--- src/rtl/memory_access_unit.sv ---
// MEM pipeline stage: branch resolution, ALU pass-through and byte-lane load/store
// over a req/ack data-memory port with an ack timeout and sticky error flag.
module memory_access_unit #(
   parameter int NB_ADDR        = 5,
   parameter int NB_DATA        = 2**NB_ADDR,
   parameter int NB_WIDTH_SEL   = 2,
   parameter int NB_TIMEOUT     = 4,
   parameter int TIMEOUT_CYCLES = 15
) (
   input  logic                    i_clock,
   input  logic                    i_reset_n,
   input  logic                    i_valid,
   input  logic [NB_DATA-1:0]      i_alu_result,
   input  logic                    i_alu_zero,
   input  logic [NB_DATA-1:0]      i_branch_addr,
   input  logic [NB_DATA-1:0]      i_rt_data,
   input  logic                    i_branch,
   input  logic                    i_mem_read,
   input  logic                    i_mem_write,
   input  logic [NB_WIDTH_SEL-1:0] i_mem_width,
   input  logic                    i_load_signed,
   input  logic                    i_dmem_ack,
   input  logic [NB_DATA-1:0]      i_dmem_rdata,
   output logic                    o_dmem_req,
   output logic                    o_dmem_we,
   output logic [NB_DATA-1:0]      o_dmem_addr,
   output logic [NB_DATA-1:0]      o_dmem_wdata,
   output logic [3:0]              o_dmem_be,
   output logic                    o_stall,
   output logic                    o_pc_src,
   output logic [NB_DATA-1:0]      o_branch_target,
   output logic [NB_DATA-1:0]      o_wb_data,
   output logic                    o_wb_valid,
   output logic                    o_misaligned,
   output logic                    o_mem_error
);

   localparam logic [0:0] ST_IDLE = 1'b0;
   localparam logic [0:0] ST_WAIT = 1'b1;

   localparam logic [NB_WIDTH_SEL-1:0] W_BYTE = NB_WIDTH_SEL'(0);
   localparam logic [NB_WIDTH_SEL-1:0] W_HALF = NB_WIDTH_SEL'(1);
   localparam logic [NB_WIDTH_SEL-1:0] W_WORD = NB_WIDTH_SEL'(2);

   localparam logic [NB_TIMEOUT-1:0] CNT_LAST = NB_TIMEOUT'(TIMEOUT_CYCLES - 1);

   logic [0:0]              state_q, state_d;
   logic [NB_TIMEOUT-1:0]   cnt_q, cnt_d;
   logic                    req_q, req_d;
   logic                    we_q, we_d;
   logic [NB_DATA-1:0]      addr_q, addr_d;
   logic [NB_DATA-1:0]      wdata_q, wdata_d;
   logic [3:0]              be_q, be_d;
   logic                    pc_src_q, pc_src_d;
   logic [NB_DATA-1:0]      target_q, target_d;
   logic [NB_DATA-1:0]      wb_data_q, wb_data_d;
   logic                    wb_valid_q, wb_valid_d;
   logic                    misaligned_q, misaligned_d;
   logic                    mem_error_q, mem_error_d;
   logic                    ld_load_q, ld_load_d;
   logic                    ld_signed_q, ld_signed_d;
   logic [NB_WIDTH_SEL-1:0] ld_width_q, ld_width_d;
   logic [1:0]              ld_lane_q, ld_lane_d;

   logic [1:0]         lane_k;
   logic               is_mem_op;
   logic               aligned;
   logic               accept;
   logic               timeout_now;
   logic [3:0]         store_be;
   logic [7:0]         lane_byte [4];
   logic [NB_DATA-1:0] store_wdata;
   logic [NB_DATA-1:0] load_shifted;
   logic [NB_DATA-1:0] load_data;

   assign lane_k    = i_alu_result[1:0];
   assign is_mem_op = i_valid & ~i_branch & (i_mem_read | i_mem_write);

   always_comb begin
      case (i_mem_width)
         W_BYTE:  aligned = 1'b1;
         W_HALF:  aligned = ~lane_k[0];
         W_WORD:  aligned = (lane_k == 2'b00);
         default: aligned = 1'b0;
      endcase
   end

   assign accept      = (state_q == ST_IDLE) & is_mem_op & aligned;
   assign timeout_now = (state_q == ST_WAIT) & ~i_dmem_ack & (cnt_q == CNT_LAST);

   // The abort cycle releases the stall just like an ack cycle, so the dropped op retires.
   assign o_stall = i_reset_n &
                    (accept | ((state_q == ST_WAIT) & ~i_dmem_ack & ~timeout_now));

   always_comb begin
      case (i_mem_width)
         W_BYTE:  store_be = 4'b0001 << lane_k;
         W_HALF:  store_be = 4'b0011 << lane_k;
         default: store_be = 4'b1111;
      endcase
   end

   for (genvar gi = 0; gi < 4; gi++) begin : g_lane
      assign lane_byte[gi] = (i_mem_width == W_BYTE) ? i_rt_data[7:0] :
                             (i_mem_width == W_HALF) ? i_rt_data[8*(gi%2) +: 8] :
                                                       i_rt_data[8*gi +: 8];
   end
   assign store_wdata = {lane_byte[3], lane_byte[2], lane_byte[1], lane_byte[0]};

   // Load extraction uses attributes latched at issue, not the live inputs.
   assign load_shifted = i_dmem_rdata >> {ld_lane_q, 3'b000};

   always_comb begin
      case (ld_width_q)
         W_BYTE:  load_data = {{(NB_DATA-8){ld_signed_q & load_shifted[7]}}, load_shifted[7:0]};
         W_HALF:  load_data = {{(NB_DATA-16){ld_signed_q & load_shifted[15]}}, load_shifted[15:0]};
         default: load_data = load_shifted;
      endcase
   end

   always_comb begin
      state_d      = state_q;
      cnt_d        = cnt_q;
      req_d        = req_q;
      we_d         = we_q;
      addr_d       = addr_q;
      wdata_d      = wdata_q;
      be_d         = be_q;
      pc_src_d     = 1'b0;
      target_d     = target_q;
      wb_data_d    = wb_data_q;
      wb_valid_d   = 1'b0;
      misaligned_d = 1'b0;
      mem_error_d  = mem_error_q;
      ld_load_d    = ld_load_q;
      ld_signed_d  = ld_signed_q;
      ld_width_d   = ld_width_q;
      ld_lane_d    = ld_lane_q;

      case (state_q)
         ST_IDLE: begin
            if (i_valid) begin
               if (i_branch) begin
                  if (i_alu_zero) begin
                     pc_src_d = 1'b1;
                     target_d = i_branch_addr;
                  end
               end else if (i_mem_read | i_mem_write) begin
                  if (aligned) begin
                     state_d     = ST_WAIT;
                     cnt_d       = '0;
                     req_d       = 1'b1;
                     we_d        = i_mem_write;
                     addr_d      = {i_alu_result[NB_DATA-1:2], 2'b00};
                     wdata_d     = store_wdata;
                     be_d        = store_be;
                     ld_load_d   = ~i_mem_write;
                     ld_signed_d = i_load_signed;
                     ld_width_d  = i_mem_width;
                     ld_lane_d   = lane_k;
                  end else begin
                     misaligned_d = 1'b1;
                  end
               end else begin
                  wb_data_d  = i_alu_result;
                  wb_valid_d = 1'b1;
               end
            end
         end
         default: begin
            if (i_dmem_ack) begin
               state_d = ST_IDLE;
               req_d   = 1'b0;
               we_d    = 1'b0;
               be_d    = 4'b0000;
               if (ld_load_q) begin
                  wb_data_d  = load_data;
                  wb_valid_d = 1'b1;
               end
            end else if (timeout_now) begin
               state_d     = ST_IDLE;
               cnt_d       = cnt_q + 1'b1;
               req_d       = 1'b0;
               we_d        = 1'b0;
               be_d        = 4'b0000;
               mem_error_d = 1'b1;
            end else begin
               cnt_d = cnt_q + 1'b1;
            end
         end
      endcase
   end

   always_ff @(posedge i_clock or negedge i_reset_n) begin
      if (!i_reset_n) begin
         state_q      <= ST_IDLE;
         cnt_q        <= '0;
         req_q        <= 1'b0;
         we_q         <= 1'b0;
         addr_q       <= '0;
         wdata_q      <= '0;
         be_q         <= 4'b0000;
         pc_src_q     <= 1'b0;
         target_q     <= '0;
         wb_data_q    <= '0;
         wb_valid_q   <= 1'b0;
         misaligned_q <= 1'b0;
         mem_error_q  <= 1'b0;
         ld_load_q    <= 1'b0;
         ld_signed_q  <= 1'b0;
         ld_width_q   <= '0;
         ld_lane_q    <= 2'b00;
      end else begin
         state_q      <= state_d;
         cnt_q        <= cnt_d;
         req_q        <= req_d;
         we_q         <= we_d;
         addr_q       <= addr_d;
         wdata_q      <= wdata_d;
         be_q         <= be_d;
         pc_src_q     <= pc_src_d;
         target_q     <= target_d;
         wb_data_q    <= wb_data_d;
         wb_valid_q   <= wb_valid_d;
         misaligned_q <= misaligned_d;
         mem_error_q  <= mem_error_d;
         ld_load_q    <= ld_load_d;
         ld_signed_q  <= ld_signed_d;
         ld_width_q   <= ld_width_d;
         ld_lane_q    <= ld_lane_d;
      end
   end

   assign o_dmem_req      = req_q;
   assign o_dmem_we       = we_q;
   assign o_dmem_addr     = addr_q;
   assign o_dmem_wdata    = wdata_q;
   assign o_dmem_be       = be_q;
   assign o_pc_src        = pc_src_q;
   assign o_branch_target = target_q;
   assign o_wb_data       = wb_data_q;
   assign o_wb_valid      = wb_valid_q;
   assign o_misaligned    = misaligned_q;
   assign o_mem_error     = mem_error_q;

endmodule

--- config.mk ---
export PLATFORM = ihp-sg13g2
export DESIGN_NAME = memory_access_unit
export DESIGN_NICKNAME = d
export VERILOG_FILES = /design/src/rtl/memory_access_unit.sv
export SDC_FILE = /design/constraint.sdc
export NUM_CORES = 1
export LEC_CHECK = 0
export BUFFER_PORTS_ARGS = -buffer_cell sg13g2_buf_1
export CAP_MARGIN = 15
export CORE_ASPECT_RATIO = 0.9
export CORE_UTILIZATION = 46
export DETAILED_ROUTE_END_ITERATION = 6
export GPL_ROUTABILITY_DRIVEN = 0
export PLACE_DENSITY = 0.85
export REMOVE_ABC_BUFFERS = 1
export SYNTH_ARGS = -nofsm -noshare
export SYNTH_HDL_FRONTEND = slang
export SYNTH_SLANG_ARGS = --single-unit
--- constraint.sdc ---
create_clock -name i_clock -period 1.1 [get_ports i_clock]
set_clock_uncertainty 0.1 [all_clocks]
set_input_delay 0.055 -clock i_clock [delete_from_list [all_inputs] [get_ports i_clock]]
set_output_delay 0.055 -clock i_clock [all_outputs]
set_load 0.005 [all_outputs]
==> impl_results.md, run 1 <==
- Status: finished with violations
- Failing checks: negative hold slack, max-fanout violations, negative setup slack
- Post-route cell area: 20,400 um^2
- Register share of total power: 48.7%
- Worst Setup Start Kind: flip-flop
- Largest family of logic cells by synthesized area: multiplexers
- Dpl cell area: 16,100 um^2
- Worst-case reg-to-reg path depth: 6
- Switching Fraction: 21.9%
- Worst skew pair latency: 0.37 ns
- Yosys cell types: 34
- Worst setup EP type: flip-flop
- Hold path start: i_valid
- Synthesized cell area: approximately 13,000 um^2
- P&R area growth vs syn: 56.7%
- Commonest cells after routing, fill and taps aside: buf_1 (355), dfrbpq_1 (143), mux2_1 (139)
- NetSw: 4.46 mW
- Nets@finish: approximately 1,300
- IR drop worst, VDD: 18,400 uV
- Worst hold slack: -0.115 ns
- Final WS setup: -0.175 ns
- First-pass DRT Iterations: 5
- Lkg Pwr: 670 nW
- Die Wd: 212 um
- Final Hold Fails: 1
- DIE AREA: 41,300 um^2
- Power per Cell Area: around 1000 nW/um^2
- CP bufs+invs: 2
- Comb power frac: 20.3%
- Worst hold path type: primary input to flip-flop
- Clock Sinks: between 100 and 150
- Final core occ: 74.5%
- Fin. max-slew vios: 0
- Total core area: between 20,000 and 30,000 um^2
- Clock-pin slew on the worst setup and hold paths: 0.03 ns
- N_diodes: 0
- Total congestion overflow: 0
- Clock network power share: between 30% and 40%
- Max-fanout violation count: 1
- First-pass GRT wire length: around 60,000 um
- Row count: 41
- DRT antenna net count: 0
- Worst Tran Pin Value: 0.314 ns
- CTS buffer count: 49
- CP max-delay cell: or4_1
- Register area share after synthesis: 55.3%
- Vias per cell: 6.09
- Routed len/inst: ~35 um
- H-tree depth: 5
- Tmin final: 1.28 ns
- Period utilization: 116%
- RSZ-0062 raised after global routing: yes
- Leading cell type in the layout, fill and taps excluded: buf_1
- Crit path from: ld_lane_q[1]
- Routed WL: 41,500 um
- Share of the synthesized area in the top cell type: around 55%
- Antenna violations before repair: 0
- # fillers: 1,016
- DRT Metal2 WL: 21,800 um
- Largest delay share family, worst path: simple AND/OR/NAND/NOR gates
- Seq cells post-synth: 147
- Worst hold stages: 4
- CP Cell Sequence: mux2_2 > nor3_2 > or4_1 > buf_8 > buf_8 > a221oi_1
- Tapcell Cnt: 0
- R2r endpoint: o_wb_data[31]
- Cell count after synthesis: approximately 620
- Reg area: 7210 um^2
- Die extent in y: 195 um
- Crit path arrival time: ~1.4 ns
- Worst EP required: ~1.2 ns
- Vias: 7,309
- Initial DRC Count: ~500
- DP HPWL: 26,900 um
- Top achievable clock speed: 784 MHz
- Root Buffer: buf_8
- Ys Warns: 1
- Number of port buffers: ~280
- Slew headroom: between 80% and 90%
- Critical path type: flip-flop to flip-flop
- Yosys top cell by area: dfrbpq_1
- Metal3 routed WL: 16,600 um
- I/O pin count: about 280
- Critical Path Most Common Cell: buf_8
- Xor and xnor area share after synthesis: 0.223%
- Vias in the first global route: 7,419
- Tot Pwr: 20.4 mW
- WHS Endpoint: o_misaligned
- DRC: 0
- Post-Syn Area per Cell: 21.0 um^2
- Max-cap violation count: 0
- Footprint of the multi-input gates: 5140 um^2
- Gr usage total: 12.9%
- Clock Path Buffers: 3
- Simple-gate share of the synthesized area: 10.5%
- Worst flop-to-flop path startpoint: ld_lane_q[1]
- Share of cells above drive strength 1: 13.0%
- Pint: 15.9 mW
- Largest net degree at the start of global routing: 17
- CTS tree: done
- Internal reg-to-reg setup slack: -0.18 ns
- CP max FO: 6
- Pre-CTS WS: -0.215 ns
- Compound-Gate Fraction of Synth Area: between 8 and 9%
- Starting Density: 47.6%
- Main area contributors after synthesis: dfrbpq_1 (55%), mux2_1 (20%), nor2_1 (4.0%), a21oi_1 (2.9%), a221oi_1 (2.8%)
- Metal4 wire length: just over 3000 um
- Max incr delay on CP: 0.24 ns
- Post-synthesis mux area share: 19.8%
- Final setup fails: between 40 and 50
[sequential cells by signal, indices dropped and copies added (netlist names), 2 cells and up]
register,flops
o_dmem_addr,30
o_branch_target,32
ld_lane_q,2
o_dmem_wdata,32
cnt_q,4
o_wb_data,32
ld_width_q,2
o_dmem_be,4
[worst max-delay path by stage]
stage	end	slack, ns	depth (start not counted)
finish	o_wb_data[31]	-0.18	6
global route	o_wb_data[24]	-0.25	6
CTS	o_stall	-0.20	7
detailed placement	o_wb_data[13]	-0.21	10
global placement	o_wb_data[18]	-0.13	5
floorplan	o_wb_data[10]	-1.57	3
[cell families after synthesis]
group,count (synthesis)
and+or+nand+nor,164
DFF,147
muxes,141
AOI/OAI and AO/OA,105
buffers and inverters,59
xor gates and xnor gates,2
other,1
[worst register-to-register path, stage delays in order, from the launching register on]
cell and delay (ns):
dfrbpq_2 0.22, mux2_2 0.18, nor3_2 0.04, or4_1 0.24
buf_8 0.11, buf_8 0.07, a221oi_1 0.17
[repair_timing]
action                                  in CTS  in global routing
endpoints found under the setup margin      69                126
hold endpoints to repair                   137                  2
setup buffers                               13                 12
resized for setup                           19                 44
pin swaps                                    3                  5
hold buffers                               126                  1
[through the flow]
step | std cells | setup TNS, ns
2_1_floorplan | 571 | -122.69
3_3_place_gp | 988 | -10.19
3_5_place_dp | 990 | -15.35
4_1_cts | 1190 | -2.09
5_1_grt | 1200 | -7.03
6_report | 1200 | -4.17
[cell type report]
type | instances | area share (%)
timing repair buffer | 567 | 31.4
clock buffer | 49 | 7.37
sequential | 147 | 35.3
multi-input combinational | 412 | 25.2
clock inverter | 13 | 0.347
inverter | 10 | 0.276
tie | 2 | 0.0711
[metal layers]
metal	share of wire (%)	vias to the layer above	global-route usage (%)
Metal5	0	-	0
Metal3	40	382	18.4
Metal4	7.3	0	1.43
Metal1	-	3466	-
Metal2	53	3461	33.5
[Yosys cell counts (all sizes together)]
cell	n
nor4	2
and3	1
o21ai	28
nand3	11
nor3	4
nand2	22
xor2	2
nor2	73
tielo	1
a21o	2
or3	2
mux4	1
dfrbpq	147
and2	4
a22oi	7
or4	1
nor2b	21
nand3b	1
buf	49
a21oi	43
mux2	140
a221oi	25
nand2b	15
inv	10
or2	7
[power by group through the flow]
stage               Combinational (mW)  Sequential (mW)  Clock [mW]
floorplan                         1.45             9.84           0
global placement                  3.34             9.83           0
detailed placement                3.44             9.87           0
CTS                               3.84             9.86        6.28
global route                      4.46             10.0        6.59
finish                            4.14             9.92        6.31
Power figures use the tool's default switching activity.
==> inputs of run 2 (changes only) <==
CORE_MARGIN = 20   (was not set)
==> run 2 against run 1 <==
The flow finishes with violations (max-fanout violations, negative setup slack). Worst hold slack improved by 0.14 ns. Wire length decreased by 1.7%. Die area rose by 5.0%. Critical endpoint is now o_stall. Count of clock-buffer cells in the layout did not move. Sequential cell count unchanged. Core utilization decreased by 1.6 points. Cell area fell by 1.9%.
==> impl_results.md, run 2 (synthesis gave the netlist of run 1 again) <==
- Comb power frac: 19.9% (-0.4 points)
- CP max-delay cell: dfrbpq_2
- Vias in the first global route: 7,385 (-0.46%)
- Vias: 7,292 (-0.23%)
- Leading cell type in the layout, fill and taps excluded: buf_1
- Metal3 Usage GRT: 17.8% (-0.61 points)
- I/O pin count: 278 (unchanged)
- Commonest cells after routing, fill and taps aside: buf_1 (359), dfrbpq_1 (142), mux2_1 (139)
- Tmin final: 1.31 ns (+0.0358 ns)
- CP Cell Sequence: buf_1 > nor2_2 > buf_1 > a21oi_2 > nor2b_1 > buf_2
- Worst setup EP type: primary output
- Largest delay share family, worst path: buffers and inverters
- Final Hold Fails: 0 (-1)
- Register share of total power: 48.9% (+0.2 points)
- Metal4 Use GR: 0.962% (-0.47 points)
- Die Wd: 217 um (+2.4%)
- Max-cap violation count: 0 (unchanged)
- Initial DRC Count: 459 (-8.7%)
- Max incr delay on CP: 0.20 ns (-0.04 ns)
- Number of port buffers: 275 (unchanged)
- Post-Layout Cell Count: 1,198 (-0.17%)
- Die extent in y: 200 um (+2.6%)
- RSZ-0062 raised after global routing: yes
- Clock network power share: 31.2% (+0.2 points)
- # fillers: 1,061 (+4.4%)
- Share of cells above drive strength 1: 12.6% (-0.40 points)
- Gr usage total: 12.2% (-0.68 points)
- IR drop worst, VDD: 18,800 uV (+2.1%)
- Root Buffer: buf_8
- Switching Fraction: 21.8% (-0.10 points)
- Total core area: 27,500 um^2 (+0.27%)
- Clock-pin slew on the worst setup and hold paths: 0.03 ns (about the same)
- Pint: 15.8 mW (-0.55%)
- Most Crowded Layer GR: Metal2
- Routed len/inst: 34.0 um (-1.6%)
- Critical path type: flip-flop to primary output
- Antenna violations before repair: 0 (unchanged)
- CP max FO: 6 (unchanged)
- Largest net degree at the start of global routing: 17 (unchanged)
- Clock Sinks: 147 (unchanged)
- Power per Cell Area: 1010 nW/um^2 (+1.3%)
- CTS tree: done
- DRC: 0 (unchanged)
- CTS buffer count: 49 (unchanged)
- Vias per cell: 6.09 (about the same)
- Nets@finish: 1,326 (-0.15%)
- DRT antenna net count: 0 (unchanged)
- Row count: 41 (unchanged)
- Failing checks: max-fanout violations, negative setup slack
- Lkg Pwr: 680 nW (+1.6%)
- P&R area growth vs syn: 53.7%
- Metal4 wire length: 2340 um (-23%)
- Pre-CTS WS: -0.160 ns (+0.0547 ns)
- Clock Path Buffers: 3 (unchanged)
- Top achievable clock speed: 763 MHz (-2.7%)
- Worst hold path type: primary input to flip-flop
- N_diodes: 0 (unchanged)
- H-tree depth: 5 (unchanged)
- Crit path arrival time: 1.16 ns (-0.23 ns)
- Slew headroom: 90.8% (+3.3 points)
- DP HPWL: 26,900 um (about the same)
- CP bufs+invs: 3 (+1)
- Starting Density: 47.4% (-0.13 points)
- Critical Path Most Common Cell: buf_1
- DIE AREA: 43,400 um^2 (+5.0%)
- Worst Tran Pin Value: 0.231 ns (-0.0822 ns)
- Max-fanout violation count: 1 (unchanged)
- Routing usage on Metal2: 32.1% (-1.4 points)
- First-pass GRT wire length: 59,000 um (-1.7%)
- Fin. max-slew vios: 0 (unchanged)
- Metal3 routed WL: 16,700 um (+0.47%)
- Final setup fails: 132 (+210%)
- Final WS setup: -0.211 ns (-0.0358 ns)
- Worst EP required: 0.94 ns (-0.27 ns)
- Status: finished with violations
- Tapcell Cnt: 0 (unchanged)
- NetSw: 4.41 mW (-1.2%)
- DRT Metal2 WL: 21,600 um (-0.68%)
- Worst skew pair latency: 0.37 ns (about the same)
- First-pass DRT Iterations: 4 (-1)
- Placed Cells: 987 (-0.30%)
- Total congestion overflow: 0 (unchanged)
- Period utilization: 119% (+3.3 points)
- Routed WL: 40,700 um (-1.7%)
- Worst Setup Start Kind: flip-flop
## run 2: timing repair
item	in CTS	in global routing
cloned	0	0
setup buffers	13	16
pin swaps	9	6
endpoints found under the setup margin	64	96
hold endpoints to repair	146	1
hold buffers	127	1
resized for setup	27	49
## run 2: final timing paths
| check | start | end | slack [ns] | cells after the start |
|---|---|---|---|---|
| worst min register to register | o_mem_error | o_mem_error | 0.19 | 1 |
| worst max register to register | state_q | o_branch_target[16] | -0.14 | 6 |
| worst max-delay path | state_q | o_stall | -0.21 | 6 |
| max in group asynchronous | i_reset_n | o_branch_target[22] | 0.26 | 5 |
| min in group asynchronous | i_reset_n | o_misaligned | 0.26 | 3 |
| worst min-delay path | i_rt_data[6] | o_dmem_wdata[6] | 0.02 | 2 |
## run 2: power by group through the flow
stage               registers (mW)  clock network, mW  logic (mW)
global route                  10.0               6.60        4.33
detailed placement            9.86                  0        3.40
CTS                           9.84               6.28        3.81
floorplan                     9.84                  0        1.45
finish                        9.90               6.31        4.03
global placement              9.82                  0        3.29
## run 2: cell type report
type	instances	area, um^2	share of cell area [%]
Tie cell	2	14.5	0.0725
Clock inverter	13	70.8	0.354
Inverter	10	54.4	0.272
Multi-Input combinational cell	412	5140	25.7
Timing Repair Buffer	565	6020	30.1
Sequential cell	147	7210	36.0
Clock buffer	49	1500	7.51
## run 2: through the flow
stage	total power, mW	cell area (um^2)	utilization (%)	hold WS (ns)	setup TNS, ns
2_1_floorplan	11.3	12400	-	0.0520	-122.69
3_3_place_gp	13.1	15900	57.8	0.144	-10.08
3_5_place_dp	13.3	15900	57.8	0.144	-13.26
4_1_cts	19.9	19700	71.8	0.00619	-2.03
5_1_grt	20.9	20000	72.9	0.00561	-17.04
6_report	20.2	20000	72.9	0.0215	-10.67
## run 2: metal layers
metal | share of wire, % | vias up
Metal1 | - | 3457
Metal2 | 53 | 3481
Metal3 | 41 | 346
Metal4 | 5.7 | 8
Metal5 | 0.14 | -
## run 2: worst reg2reg max path, stage delays in order, from the launching register on
cell	delay, ns
dfrbpq_2	0.20
buf_1	0.09
nor2_2	0.09
buf_1	0.08
and3_2	0.23
buf_8	0.14
mux2_1	0.19
==> inputs of run 3 (changes only) <==
--- a/config.mk
+++ b/config.mk
@@ -7,2 +7,3 @@
 export LEC_CHECK = 0
+export ABC_AREA = 1
 export BUFFER_PORTS_ARGS = -buffer_cell sg13g2_buf_1
--- a/constraint.sdc
+++ b/constraint.sdc
@@ -4,2 +4,2 @@
 set_output_delay 0.055 -clock i_clock [all_outputs]
-set_load 0.005 [all_outputs]
+set_load 0.1 [all_outputs]
==> run 3 against run 2 <==
Count of clock-buffer cells in the layout stayed put. Core utilization is 2.6 points higher. Die area grew 1.0%. Fmax decreased by 9.2%. Largest cell class unchanged. Wire length is 7.6% higher. Critical path depth is 3 higher. Total power up 17%. Synthesized cell count grew 33%. The flow finishes with violations (negative hold slack, max-fanout violations, negative setup slack).
==> impl_results.md, run 3 <==
- Starting Density: 47.8% (+0.33 points)
- Top achievable clock speed: 693 MHz (-9.2%)
- Total core area: 27,600 um^2 (+0.54%)
- Ys flop type: dfrbpq_1
- CP max FO: 3 (-3)
- Yosys cell types: 24 (-29%)
- Slew headroom: 90.6% (-0.21 points)
- Share of cells above drive strength 1: 22.3% (+9.7 points)
- Vias: 8,329 (+14%)
- Post-Syn Area per Cell: 16.0 um^2 (-24%)
- Number of port buffers: 275 (unchanged)
- Tot Pwr: 23.7 mW (+17%)
- Final setup fails: 140 (+6.1%)
- Hold buffer count at cts: 129 (+1.6%)
- Worst Setup Start Kind: flip-flop
- Fin. max-slew vios: 0 (unchanged)
- Status: finished with violations
- Final WS setup: -0.344 ns (-0.132 ns)
- Post-route cell area: 20,900 um^2 (+4.2%)
- Seq cells post-synth: 147 (unchanged)
- Lkg Pwr: 647 nW (-4.9%)
- Post-synthesis mux area share: 7.29% (-13 points)
- IR drop worst, VDD: 24,500 uV (+30%)
- I/O pin count: 278 (unchanged)
- Vias in the first global route: 8,133 (+10%)
- Row count: 41 (unchanged)
- # fillers: 1,053 (-0.75%)
- Gr usage total: 12.8% (+0.58 points)
- Leading cell type in the layout, fill and taps excluded: buf_1
- Largest net degree at the start of global routing: 17 (unchanged)
- Worst hold slack: -0.109 ns (-0.130 ns)
- DIE AREA: 43,800 um^2 (+1.0%)
- DP HPWL: 27,800 um (+3.4%)
- Worst Tran Pin Value: 0.237 ns (+0.00530 ns)
- Failing checks: negative hold slack, max-fanout violations, negative setup slack
- Total congestion overflow: 0 (unchanged)
- Commonest cells in the netlist: nand2_1 (212), dfrbpq_1 (147), a21oi_1 (79)
- Routed len/inst: 31.0 um (-8.9%)
- Cell with the most instances after synthesis: nand2_1
- Clock Sinks: 147 (unchanged)
- Dpl cell area: 16,400 um^2 (+3.7%)
- First-pass DRT Iterations: 5 (+1)
- Synthesized cell area: 13,200 um^2 (+1.2%)
- Max-cap violation count: 0 (unchanged)
- Worst hold path type: primary input to flip-flop
- Footprint of the multi-input gates: 5190 um^2 (+0.88%)
- Die Wd: 218 um (+0.51%)
- Reg area: 7200 um^2 (about the same)
- CTS buffer count: 49 (unchanged)
- Xor and xnor area share after synthesis: 0% (-0.22 points)
- Tmin final: 1.44 ns (+0.132 ns)
- Routed WL: 43,800 um (+7.6%)
- Commonest cells after routing, fill and taps aside: buf_1 (239), nand2_1 (198), buf_2 (161)
- Worst EP required: 0.94 ns (about the same)
- Worst setup EP type: primary output
- DRT antenna net count: 0 (unchanged)
- Initial DRC Count: 545 (+19%)
- Period utilization: 131% (+12 points)
- Simple-gate share of the synthesized area: 20.0% (+9.5 points)
- Clock-pin slew on the worst setup and hold paths: 0.03 ns (about the same)
- Final Hold Fails: 3 (+3)
- Crit path arrival time: 1.29 ns (+0.13 ns)
- Power per Cell Area: 1140 nW/um^2 (+13%)
- Compound-Gate Fraction of Synth Area: 10.7% (+2.2 points)
- Largest family of logic cells by synthesized area: simple AND/OR/NAND/NOR gates
- Vias per cell: 5.89 (-3.3%)
- Die extent in y: 201 um (+0.50%)
- Root Buffer: buf_8
- Share of the synthesized area in the top cell type: 54.6% (-0.68 points)
- N_diodes: 0 (unchanged)
- CTS tree: done
- Ys Warns: 1 (unchanged)
- First-pass GRT wire length: 62,600 um (+6.2%)
- Final core occ: 75.6% (+2.6 points)
- Max-fanout violation count: 1 (unchanged)
- Cell count after synthesis: 825 (+33%)
- P&R area growth vs syn: 58.2%
- Critical path type: flip-flop to primary output
- DRC: 0 (unchanged)
- Worst skew pair latency: 0.37 ns (about the same)
- H-tree depth: 5 (unchanged)
- Main area contributors after synthesis: dfrbpq_1 (55%), nand2_1 (12%), mux2_1 (7.3%), a21oi_1 (5.4%), o21ai_1 (5.3%)
- Yosys top cell by area: dfrbpq_1
- Nets@finish: 1,543 (+16%)
- Tapcell Cnt: 0 (unchanged)
- Register area share after synthesis: 54.6% (-0.68 points)
- Clock Path Buffers: 3 (unchanged)
- RSZ-0062 raised after global routing: yes
- Antenna violations before repair: 0 (unchanged)
## run 3: cell count changes after synthesis, sizes merged, moves of 36 or more
cell   before  now
o21ai      28   77
nand3      11   48
nand2      22  215
mux2      140   53
inv        10   73
a21oi      43   79
## run 3: area by class of cell
class	instances	area share, %
Clock buffer	49	7.21
Clock inverter	13	0.339
Inverter	73	2.03
Multi-Input combinational cell	550	24.9
Sequential cell	147	34.6
Tie cell	2	0.0696
Timing Repair Buffer	581	30.9
## run 3: path summary, 6_finish.rpt
path,start,cells after the start,end,slack (ns)
max reg2reg,state_q,11,o_dmem_addr[17],-0.29
max,state_q,9,o_stall,-0.34
min in group asynchronous,i_reset_n,3,o_branch_target[16],0.37
min,i_dmem_ack,4,state_q,-0.11
min reg2reg,o_mem_error,1,o_mem_error,0.18
max in group asynchronous,i_reset_n,6,o_dmem_wdata[30],0.09
## run 3: per-stage QoR
step | hold slack [ns] | setup WS [ns] | TNS (ns) | cells
after global placement | 0.140 | -0.0767 | -1.75 | 1199
after floorplan | 0.0520 | -1.42 | -163.27 | 772
after detailed placement | 0.146 | -0.111 | -5.73 | 1200
after CTS | -0.144 | -0.280 | -12.09 | 1406
after global routing | -0.108 | -0.435 | -27.79 | 1415
final | -0.109 | -0.344 | -18.84 | 1415
## run 3: logic make-up after synthesis
family / after synthesis
other cells: 1
mux: 53
compound gates: 156
buf+inv: 127
flops: 147
simple gates: 341
## run 3: routing by layer
metal	routed length (um)	global-route usage [%]	vias to the layer above	share of wire, %
Metal5	184	0	-	0.42
Metal4	2950	1.19	14	6.7
Metal3	18700	19.3	415	43
Metal2	22000	32.5	3931	50
Metal1	-	-	3969	-
## run 3: power breakdown
part	internal, mW	switching (mW)	total (mW)
clock	4.35	2.00	6.34
sequential	8.94	0.555	9.49
combinational	1.91	5.98	7.89
## run 3: what timing repair did
action / CTS / global route
setup buffers: 15 / 60
resized for setup: 24 / 67
setup endpoints to repair: 101 / 143
pin swaps: 3 / 13
endpoints found under the hold margin: 149 / 3
## run 3: critical path, cell delays in order, from the launching register on
cell and delay, ns:
dfrbpq_2 0.19, inv_4 0.03, nand3b_1 0.12, nor2_2 0.09, buf_2 0.09, nand2_2 0.06, buf_8 0.09, nand2_2 0.03
and2_1 0.10, buf_8 0.11
